**src/rtl/game_flow_ctrl.sv**
```systemverilog
// game_flow_ctrl: frame-synchronous game-flow controller for the runner game.
// Sequences IDLE -> RUN -> DYING -> OVER -> RUN, freezes the world on a hit,
// enables the end-screen overlay, gates restart on the start button and keeps
// the BCD running score and high score for the HUD.
// Optional feature: define GAME_OVER_BLINK_EN to blink the overlay in OVER.
module game_flow_ctrl #(
  parameter int DYING_FRAMES   = 30,
  parameter int LOCKOUT_FRAMES = 60,
  parameter int SCORE_DIV      = 6,
  parameter int BLINK_FRAMES   = 16
) (
  input  logic        clk,
  input  logic        rst_n,
  input  logic        frame_tick,
  input  logic        hit,
  input  logic        btn_start,
  output logic        run_en,
  output logic        clear_world,
  output logic        show_end,
  output logic [1:0]  game_state,
  output logic [15:0] score,
  output logic [15:0] hi_score
);

  // Shared frame-event counter must hold the largest frame count in use
  // (lockout saturates at LOCKOUT_FRAMES itself), and is never narrower than 8.
  localparam int MaxDL     = (DYING_FRAMES > LOCKOUT_FRAMES) ? DYING_FRAMES : LOCKOUT_FRAMES;
  localparam int MaxDS     = (MaxDL > SCORE_DIV) ? MaxDL : SCORE_DIV;
  localparam int MaxFrames = (MaxDS > BLINK_FRAMES) ? MaxDS : BLINK_FRAMES;
  localparam int CntW      = ($clog2(MaxFrames + 1) > 8) ? $clog2(MaxFrames + 1) : 8;

  localparam logic [CntW-1:0] ScoreLast   = CntW'(SCORE_DIV - 1);
  localparam logic [CntW-1:0] DyingLast   = CntW'(DYING_FRAMES - 1);
  localparam logic [CntW-1:0] LockoutDone = CntW'(LOCKOUT_FRAMES);
  localparam logic [15:0]     ScoreMax    = 16'h9999;

  typedef enum logic [1:0] {
    IDLE  = 2'd0,
    RUN   = 2'd1,
    DYING = 2'd2,
    OVER  = 2'd3
  } state_t;

  state_t          state;
  logic [CntW-1:0] frameCnt;
  logic            btnMeta;
  logic            btnSync;
  logic            btnPrev;
  logic            press;
  logic            startGame;

  // Increment a 4-digit BCD value with per-digit 9 -> 0 carry.
  function automatic logic [15:0] bcdInc(input logic [15:0] v);
    logic [15:0] r;
    logic        carry;
    r     = v;
    carry = 1'b1;
    for (int d = 0; d < 4; d++) begin
      if (carry) begin
        if (v[4*d +: 4] == 4'd9) begin
          r[4*d +: 4] = 4'd0;
        end else begin
          r[4*d +: 4] = v[4*d +: 4] + 4'd1;
          carry       = 1'b0;
        end
      end
    end
    return r;
  endfunction

  // Synchronize the raw button and register a one-cycle press on its rising edge.
  // NOTE: sequential state uses non-blocking (<=) so every flop samples pre-edge
  // values; control flops get an async reset, and there is no memory array here.
  always_ff @(posedge clk or negedge rst_n) begin
    if (!rst_n) begin
      btnMeta <= 1'b0;
      btnSync <= 1'b0;
      btnPrev <= 1'b0;
      press   <= 1'b0;
    end else begin
      btnMeta <= btn_start;
      btnSync <= btnMeta;
      btnPrev <= btnSync;
      press   <= btnSync & ~btnPrev;
    end
  end

  // A press starts a game from IDLE, or from OVER once the lockout has elapsed.
  always_comb begin
    startGame = 1'b0;
    if (press) begin
      if (state == IDLE) begin
        startGame = 1'b1;
      end else if ((state == OVER) && (frameCnt >= LockoutDone)) begin
        startGame = 1'b1;
      end
    end
  end

`ifdef GAME_OVER_BLINK_EN
  localparam logic [CntW-1:0] BlinkLast = CntW'(BLINK_FRAMES - 1);
  logic [CntW-1:0] blinkCnt;
`endif

  // Game-flow FSM with registered outputs, score and high-score tracking.
  always_ff @(posedge clk or negedge rst_n) begin
    if (!rst_n) begin
      state       <= IDLE;
      frameCnt    <= '0;
      run_en      <= 1'b0;
      clear_world <= 1'b0;
      show_end    <= 1'b0;
      score       <= '0;
      hi_score    <= '0;
`ifdef GAME_OVER_BLINK_EN
      blinkCnt    <= '0;
`endif
    end else begin
      clear_world <= 1'b0;
      if (startGame) begin
        state       <= RUN;
        frameCnt    <= '0;
        run_en      <= 1'b1;
        clear_world <= 1'b1;
        show_end    <= 1'b0;
        score       <= '0;
      end else begin
        case (state)
          RUN: begin
            // A hit freezes the world and beats a same-cycle frame tick.
            if (hit) begin
              state    <= DYING;
              frameCnt <= '0;
              run_en   <= 1'b0;
              if (score > hi_score) begin
                hi_score <= score;
              end
            end else if (frame_tick) begin
              if (frameCnt == ScoreLast) begin
                frameCnt <= '0;
                if (score != ScoreMax) begin
                  score <= bcdInc(score);
                end
              end else begin
                frameCnt <= frameCnt + CntW'(1);
              end
            end
          end
          DYING: begin
            if (frame_tick) begin
              if (frameCnt == DyingLast) begin
                state    <= OVER;
                frameCnt <= '0;
                show_end <= 1'b1;
`ifdef GAME_OVER_BLINK_EN
                blinkCnt <= '0;
`endif
              end else begin
                frameCnt <= frameCnt + CntW'(1);
              end
            end
          end
          OVER: begin
            // Lockout count saturates so a late press is still accepted.
            if (frame_tick && (frameCnt < LockoutDone)) begin
              frameCnt <= frameCnt + CntW'(1);
            end
`ifdef GAME_OVER_BLINK_EN
            if (frame_tick) begin
              if (blinkCnt == BlinkLast) begin
                blinkCnt <= '0;
                show_end <= ~show_end;
              end else begin
                blinkCnt <= blinkCnt + CntW'(1);
              end
            end
`endif
          end
          default: begin
            // IDLE waits for a press, handled by startGame.
          end
        endcase
      end
    end
  end

  assign game_state = state;

endmodule

```
**config.mk**
```make
export PLATFORM = ihp-sg13g2
export DESIGN_NAME = game_flow_ctrl
export DESIGN_NICKNAME = d
export VERILOG_FILES = /design/src/rtl/game_flow_ctrl.sv
export SDC_FILE = /design/constraint.sdc
export NUM_CORES = 1
export LEC_CHECK = 0
export ABC_CLOCK_PERIOD_IN_PS = 1700
export BUFFER_PORTS_ARGS = -buffer_cell sg13g2_buf_2
export CAP_MARGIN = 15
export CORE_ASPECT_RATIO = 2
export CORE_MARGIN = 25
export CORE_UTILIZATION = 40
export DETAILED_ROUTE_END_ITERATION = 12
export GPL_TIMING_DRIVEN = 0
export HOLD_SLACK_MARGIN = 0.1
export SYNTH_ARGS = -nofsm -noshare
export SYNTH_HDL_FRONTEND = slang
export SYNTH_SLANG_ARGS = --single-unit
```
**constraint.sdc**
```tcl
create_clock -name clk -period 1.7 [get_ports clk]
set_input_delay 0.085 -clock clk [delete_from_list [all_inputs] [get_ports clk]]
set_output_delay 0.085 -clock clk [all_outputs]
set_load 0.1 [all_outputs]
```
# Word-level counts from Yosys, hierarchy flattened
# Cells that the tools add are included.
[totals]
out_inout_bits = 37
word_cells = 125
reg_bits = 49
[classes]
n_lt_le_gt_ge = 3
n_addsub = 5
reduce_logical = 24
mux = 60
bitwise = 3
eq_ne = 16
[ops]
columns = ["cell", "n"]
rows = [
  ["$mux W16", 6],
  ["$mux W8", 7],
  ["$mux W1", 34],
  ["$mux W4", 7],
  ["$pmux W8 S3", 1],
  ["$reduce_bool A2 Y1", 10],
  ["$reduce_and A6 Y1", 3],
  ["$add A4 B1 Y4 const B", 4],
  ["$eq A4 B4 Y1 const B", 4],
  ["$gt A16 B16 Y1", 1],
  ["$ne A16 B16 Y1 const B", 1],
  ["$reduce_and A4 Y1", 3],
  ["$ne A3 B3 Y1 const B", 3],
  ["$add A8 B1 Y8 const B", 1],
  ["$eq A8 B3 Y1 const B", 1],
  ["$eq A8 B5 Y1 const B", 1],
  ["$ge A8 B6 Y1 const B", 1],
  ["$lt A8 B6 Y1 const B", 1],
  ["$mux W2", 4],
  ["$reduce_and A5 Y1", 1],
  ["$eq A2 B2 Y1 const B", 2],
  ["$ne A4 B4 Y1 const B", 1],
  ["$pmux W2 S2", 1],
  ["$reduce_bool A4 Y1", 1],
  ["other kinds (10)", 12],
]

# Logic depth before layout (Yosys ltp)
# Gate-level depths: netlist (run 1).
[logic_depth]
depth_word = 29
ltp_mapped = 9
ltp_nobuf = 7

# Least setup slack after synthesis (run 1)
# Ideal clock, no wire load.
[synth_path]
kind = "register to register"
startpoint = "reg score[5]"
endpoint = "reg hi_score[14]"
synth_period_minus_slack_ps = 1730
arrival_ps = 1605
setup_ps = 125
path_buffers = 2
stages_incl_launch_ff = 10
path_slack_ps = -30
t_required_ps = 1575
path_cell_list = "dfrbpq_1 buf_8 xnor2_1 nand4_1 nor4_2 a21oi_1 o21ai_1 nand2_2 buf_4 mux2_1"
[synth_between]
elab_chain_len = 2
[synth_rtl]
columns = ["element", "line", "text"]
rows = [
  ["start, declared", "21", "output logic [15:0] score,"],
  ["start signal, assigned", "142", "score <= bcdInc(score);"],
  ["$gt A16 B16 Y1", "135", "if (score > hi_score) begin"],
  ["$reduce_and A4 Y1 (no line)", "-", ""],
  ["end signal, assigned", "136", "hi_score <= score;"],
  ["end, declared", "22", "output logic [15:0] hi_score"],
]
# Every way passes these cells.
# A chain may end at the register's enable or synchronous reset.

# Worst setup path in the final report (run 1)
[layout_path]
startpoint = "reg score[5]"
endpoint = "reg hi_score[3]"
# Same word-level chain as after synthesis.

==> out/results.tsv, run 1 <==
stage	metric	value	unit
routing	routed wire length	10280	µm
floorplanning	tap cells	0	
sta	Final Skew	4.924	ps
clock_tree	Worst-path clk slew	30	ps
placement	routability congestion estimate	0.5079	
finish	antenna cells	0	
outcome	status	complete, no violations	
power	PD cells	517.0	nW/µm²
global_route	Total Routing Usage GR	0.05378	
placement	HPWL after detailed placement	7995	µm
placement	IO buf count	41	
synthesis	Area contributors post-synth	dfrbpq_1, mux2_1, xnor2_1	
finish	design area	5792	µm²
routing	Via density	6.369	
sta	Final setup viols	0	
finish	share of post-route cells with drive strength above 1	0.1898	
synthesis	number of synthesized register bits	49	
clock_tree	CTS Buf Count	9	
worst_setup_path	CP Class	flip-flop to flip-flop	
finish	fin nets	374	
finish	area of the multi-input gates	2391	µm²
routing	DR vias	2382	
floorplanning	cell row count	41	
floorplanning	Chip Height	207.3	µm
floorplanning	DIE WIDTH	128.7	µm
worst_setup_path	worst path arrival time	1680	ps
synthesis	Mapped Nets	298	
synthesis	Synth Warn #	1	
sta	fmax	615.2	MHz
finish	sequential cell area	2402	µm²
power	Sequential Power Share	0.595	
finish	P&R area growth vs syn	17.01	%
routing	DRT Pass-1 Iters	4	
routing	post-route ant nets	0	
worst_setup_path	Critical Path Sink Type	flip-flop	
worst_setup_path	crit path max fanout	8	
sta	Hold Violations, Final	0	
clock_tree	CTS tree	done	
sta	Fin Hold WS	134.1	ps
synthesis	area share of the largest cell type after synthesis	0.4850	
power	Int Power	2.265	mW
power	Switching Share	0.2434	
global_route	vias in the first global route	2173	
synthesis	synthesized area	4950	µm²
placement	dpl cell area	5454	µm²
synthesis	Syn Inst Count	293	
synthesis	top_reg_cell synth	dfrbpq_1	
clock_tree	H-tree Lvls	3	
global_route	global-route wire length before repair	15230	µm
floorplanning	Starting Density	0.4107	
sta	Slew HR	0.8942	
synthesis	Netlist cell types	31	
min_path	type of the most critical hold path	input port to flip-flop	
job	max cap viols	0	
sta	min Tclk post-route	1625	ps
routing	drt wl/cell	27.48	µm
clock_tree	root buffer cell	buf_8	
global_route	initial antenna violation count	0	
synthesis	Seq/Total Area, Yosys	0.4850	
sta	Max Slew Vio Count	0	
clock_tree	clk buf depth	2	
power	combinational share of power	0.170	
floorplanning	die footprint	26670	µm²
power	Clk pwr share	0.236	
global_route	largest net degree at the start of global routing	9	
routing	DR DRC count	0	
worst_setup_path	CP startpoint kind	flip-flop	
floorplanning	core box area	12050	µm²
power	Lkg Pwr	419.4	nW
global_route	grt total ovfl	0	
sta	worst slew pin tran	265.4	ps
clock_tree	clock sinks	49	
clock_tree	Worst-Skew Late Latency	180	ps
synthesis	area leader, netlist	dfrbpq_1	
sta	crit share post-route	0.9561	
worst_setup_path	Worst Path Required	1760	ps
power	VDD IR max	11.83	mV
power	Sw Pwr	0.7286	mW
synthesis	Avg Synthesized Cell Area	16.89	µm²
floorplanning	number of top-level pins	42	
routing	initial DRC count	139	
sta	max-fanout violation count	0	
finish	fillcell total	722	
layout make-up:
cell class,instances,share of cell area
multi-input cells,220,0.4129
plain buffers,8,0.01566
inverters,16,0.01504
clock buffers,9,0.03665
repair buffers,65,0.09837
clock inverters,7,0.006579
flip-flops and latches,49,0.4148
per-stage QoR:
stage               TNS (ps)  setup WS [ps]  instances  power, mW    util
floorplan                  0          1.940        293      2.165       -
global placement           0          38.47        334      2.280  0.4417
detailed placement     -2447         -308.1        352      2.301  0.4526
CTS                        0          11.77        371      3.014  0.4768
global route          -22.64         -6.936        374      3.107  0.4806
finish                     0          74.63        374      2.994  0.4806
kinds of logic (layout without fill, tap and decap cells):
kind of cell	count (synthesis)	count (layout)	synth area share
flip-flops	49	49	0.4850
AND/OR/NAND/NOR	125	125	0.2324
multiplexers	19	19	0.07002
buffers and inverters	24	105	0.03592
AO/OA/AOI/OAI	52	52	0.1063
XOR/XNOR	24	24	0.07038
timing repair:
item,4_1_cts,5_1_grt
setup endpoints to repair,15,25
gates resized for setup,3,4
hold endpoints to repair,1,0
hold buffers,1,0
pin swaps,0,2
setup buffers,2,3
critical path, stage by stage (launching register included):
cell      delay (ps)
dfrbpq_2         190
buf_8             70
buf_2            110
xnor2_1          110
nand4_1          100
buf_2            110
nor4_2           200
a21oi_1          100
o21ai_1           60
nand2_2           70
buf_4            100
buf_4            120
mux2_1           150
worst paths after layout:
check	end	slack, ps	start	depth (start not counted)
setup / recovery	hi_score[3]$_DFFE_PN0P_	70	score[5]$_DFFE_PN0P_	12
hold reg to reg	btnSync$_DFF_PN0_	200	btnMeta$_DFF_PN0_	0
hold / removal	game_state[1]$_DFFE_PN0P_	130	hit	3
setup reg to reg	hi_score[3]$_DFFE_PN0P_	70	score[5]$_DFFE_PN0P_	12
min in group asynchronous	score[7]$_DFFE_PN0P_	440	rst_n	3
max in group asynchronous	game_state[1]$_DFFE_PN0P_	910	rst_n	4
Yosys cell counts (4+ instances only):
master	n
nand3_1	7
xor2_1	8
a21oi_1	16
nor2_1	30
nand2_1	17
inv_1	16
o21ai_1	22
nor2b_1	13
mux2_1	18
a21o_1	6
a221oi_1	5
nand2b_1	15
xnor2_1	16
nand4_1	9
nor3_1	14
buf_1	4
dfrbpq_1	49
power groups by stage:
stage                     registers [mW]  logic, mW  clock network, mW
after floorplan                     1.94      0.222                  0
after global placement              1.79      0.490                  0
after detailed placement            1.79      0.508                  0
after CTS                           1.78      0.512              0.722
after global routing                1.79      0.546              0.765
final                               1.78      0.508              0.706
layer usage:
metal,part of all wire,wire length (µm),vias to the layer above,GRT usage
Metal1,-,-,1215,-
Metal2,0.60,6149,1104,0.1563
Metal3,0.37,3773,63,0.06703
Metal4,0.034,354,0,0.001756
Metal5,0,0,-,0
cells in the final DEF, fill, tap and decap left out, drive strengths merged:
master       netlist  final
inv               16     23
xnor2             16     16
a221oi             5      5
dlygate4sd3        0      1
nand3              7      7
and3               2      2
a22oi              3      3
nand2             18     18
nor3              14     14
nand2b            15     15
a21o               6      6
and4               3      3
nand3b             2      2
xor2               8      8
nor2              31     31
buf                8     81
o21ai             22     22
a21oi             16     16
mux2              19     19
nor4               6      6
dfrbpq            49     49
and2               3      3
nand4              9      9
nor2b             15     15
registers in the layout, summed over array words and instances (netlist names):
name         count
btnMeta          1
btnPrev          1
btnSync          1
clear_world      1
frameCnt         8
game_state       2
hi_score        16
press            1
run_en           1
score           16
show_end         1
Power figures use the tool's default switching activity.
==> inputs of run 2 (changes only) <==
Settings changed: CORE_UTILIZATION 40 to 54, PLACE_DENSITY set to 0.77.
==> run 2 against run 1 <==
  * Sequential cell count did not move
  * First-iteration DRC count fell by 6.5%
  * Critical path depth did not move
  * Critical path type unchanged
  * Register-to-register slack improved by 50 ps
==> out/results.tsv, run 2 (synthesis gave the netlist of run 1 again) <==
stage	metric	value	unit	change
clock_tree	Worst-Skew Late Latency	240	ps	+60 ps
global_route	largest net degree at the start of global routing	9		unchanged
placement	IO buf count	41		unchanged
placement	HPWL after detailed placement	8011	µm	+0.20%
floorplanning	Starting Density	0.5567		+0.1460
sta	Max Slew Vio Count	0		unchanged
routing	DRT Pass-1 Iters	4		unchanged
finish	P&R area growth vs syn	17.71	%	
worst_setup_path	capturing point of the worst reg2reg path	hi_score[6]$_DFFE_PN0P_		
finish	Regs by FF count	hi_score: 16 flops, score: 16 flops, frameCnt: 8 flops		
finish	share of post-route cells with drive strength above 1	0.1974		+0.007529
sta	Final setup viols	0		unchanged
power	Int Power	2.068	mW	-8.7%
worst_setup_path	Top delay family on crit path	buffers and inverters		
power	Clk pwr share	0.171		-0.065
worst_setup_path	Reg2Reg Setup Slack	120	ps	+50 ps
routing	DR DRC count	0		unchanged
floorplanning	cell row count	35		-15%
global_route	Total Routing Usage GR	0.06695		+0.01317
clock_tree	clock sinks	49		unchanged
clock_tree	CTS Buf Count	9		unchanged
sta	Final Skew	6.950	ps	+2.026 ps
finish	sequential cell area	2402	µm²	unchanged
global_route	vias in the first global route	2340		+7.7%
floorplanning	number of top-level pins	42		unchanged
sta	Final WS setup	121.5	ps	+46.83 ps
power	Sequential Power Share	0.641		+0.046
placement	routability congestion estimate	0.5091		+0.24%
routing	routed wire length	10300	µm	+0.18%
worst_setup_path	WP depth	12		unchanged
min_path	type of the most critical hold path	input port to asynchronous set/reset pin		
floorplanning	Chip Height	185.4	µm	-11%
worst_setup_path	Worst Path Required	1820	ps	+60 ps
worst_setup_path	crit path max fanout	8		unchanged
outcome	status	complete, no violations		
finish	commonest non-fill, non-tap cell in the layout	dfrbpq_1		
worst_setup_path	RR Startpoint	score[5]$_DFFE_PN0P_		
sta	min Tclk post-route	1579	ps	-46.83 ps
power	VDD IR max	4.626	mV	-61%
finish	fin nets	380		+1.6%
clock_tree	Worst-path clk slew	50	ps	+20 ps
worst_setup_path	Crit path top cell by count	buf_8		
worst_setup_path	Crit path buffers/inverters	5		unchanged
worst_setup_path	crit-path max cell delay	200	ps	about the same
job	max cap viols	0		unchanged
worst_setup_path	Critical Path Sink Type	flip-flop		
sta	fmax	633.5	MHz	+3.0%
power	Lkg Pwr	218.4	nW	-48%
floorplanning	DIE WIDTH	117.7	µm	-8.5%
sta	unrepaired setup endpoints after global routing	false		
power	Sw Pwr	0.6993	mW	-4.0%
power	Switching Share	0.2527		+0.009347
routing	initial DRC count	130		-6.5%
sta	Slew HR	0.8983		+0.004159
clock_tree	CTS tree	done		
placement	pre-CTS setup slack	-333.9	ps	-25.84 ps
finish	antenna cells	0		unchanged
worst_setup_path	CP Class	flip-flop to flip-flop		
clock_tree	H-tree Lvls	3		unchanged
global_route	initial antenna violation count	0		unchanged
finish	area of the multi-input gates	2391	µm²	unchanged
worst_setup_path	Cell Chain, Critical Path	buf_8 -> buf_8 -> xnor2_1 -> nand4_1 -> buf_2 -> nor4_2 -> a21oi_1 -> o21ai_1 -> nand2_2 -> buf_8 -> buf_8 -> mux2_1		
worst_setup_path	CP startpoint	score[5]$_DFFE_PN0P_		
finish	fillcell total	475		-34%
finish	commonest cells after routing, fill and taps aside	dfrbpq_1, buf_2, nor2_1		
placement	dpl cell area	5461	µm²	+0.13%
routing	drt wl/cell	27.09	µm	-1.4%
routing	post-route ant nets	0		unchanged
global_route	grt total ovfl	0		unchanged
power	PD cells	475.0	nW/µm²	-8.1%
power	combinational share of power	0.188		+0.018
floorplanning	tap cells	0		unchanged
routing	Via density	6.424		+0.86%
worst_setup_path	Slowest-stage cell, CP	dfrbpq_2		
clock_tree	root buffer cell	buf_4		
finish	design area	5826	µm²	+0.60%
floorplanning	core box area	8891	µm²	-26%
worst_setup_path	CP startpoint kind	flip-flop		
worst_setup_path	reg2reg path depth	12		unchanged
sta	crit share post-route	0.9286		-0.02755
sta	max-fanout violation count	0		unchanged
power	Power Total	2.767	mW	-7.6%
global_route	global-route wire length before repair	15960	µm	+4.8%
sta	Hold Violations, Final	0		unchanged
worst_setup_path	CP endpoint	hi_score[6]$_DFFE_PN0P_		
floorplanning	die footprint	21820	µm²	-18%
sta	worst slew pin tran	254.9	ps	-10.43 ps
clock_tree	clk buf depth	2		unchanged
worst_setup_path	worst path arrival time	1700	ps	+20 ps
routing	DR vias	2441		+2.5%
[run 2: area by class of cell]
type                            count  share of cell area
Buffer                              8             0.01713
Sequential cell                    49              0.4123
Timing Repair Buffer               71              0.1159
Inverter                           16             0.01526
Clock inverter                      7            0.006540
Clock buffer                        9             0.02242
Multi-Input combinational cell    220              0.4105
[run 2: how the worst min path moves through the flow]
stage / start / endpoint / slack (ps) / cells after the start
6_report: rst_n / score[14]$_DFFE_PN0P_ / 190 / 2
5_1_grt: rst_n / score[14]$_DFFE_PN0P_ / 180 / 2
4_1_cts: rst_n / score[14]$_DFFE_PN0P_ / 190 / 2
3_5_place_dp: btn_start / btnMeta$_DFF_PN0_ / 180 / 1
3_3_place_gp: btn_start / btnMeta$_DFF_PN0_ / 180 / 1
2_1_floorplan: btn_start / btnMeta$_DFF_PN0_ / 120 / 0
[run 2: stage by stage]
| stage | std cells | util | hold slack (ps) | TNS, ps |
|---|---|---|---|---|
| after floorplan | 293 | - | 117.2 | 0 |
| after global placement | 334 | 0.5988 | 177.3 | 0 |
| after detailed placement | 353 | 0.6143 | 177.8 | -2759 |
| after CTS | 374 | 0.6410 | 187.0 | 0 |
| after global routing | 380 | 0.6553 | 176.4 | 0 |
| final | 380 | 0.6553 | 187.6 | 0 |
[run 2: what timing repair did]
| action | 4_1_cts | 5_1_grt |
|---|---|---|
| setup endpoints to repair | 10 | 31 |
| pin swaps | 1 | 5 |
| resized for setup | 2 | 11 |
| endpoints found under the hold margin | 4 | 0 |
| setup buffers | 2 | 6 |
| hold buffers | 3 | 0 |
[run 2: power groups by stage]
stage          clock network, mW  logic [mW]  registers, mW
2_1_floorplan                  0       0.222           1.94
3_3_place_gp                   0       0.485           1.79
3_5_place_dp                   0       0.509           1.79
4_1_cts                    0.486       0.515           1.77
5_1_grt                    0.530       0.562           1.78
6_report                   0.474       0.519           1.77
[run 2: worst reg2reg max path: cells and delay by family, from the launching register on]
| kind | cells | stage delay [ps] |
|---|---|---|
| buffers and inverters | 5 | 460 |
| and+or+nand+nor | 3 | 400 |
| DFF | 1 | 200 |
| AOI/OAI and AO/OA | 2 | 170 |
| muxes | 1 | 130 |
| xor gates and xnor gates | 1 | 90 |
[run 2: per-layer routing]
metal	part of all wire	wire (µm)	vias up	GRT usage
Metal1	-	-	1231	-
Metal2	0.57	5881	1111	0.1991
Metal3	0.35	3636	99	0.08031
Metal4	0.076	778	0	0.004575
Metal5	0	0	-	0
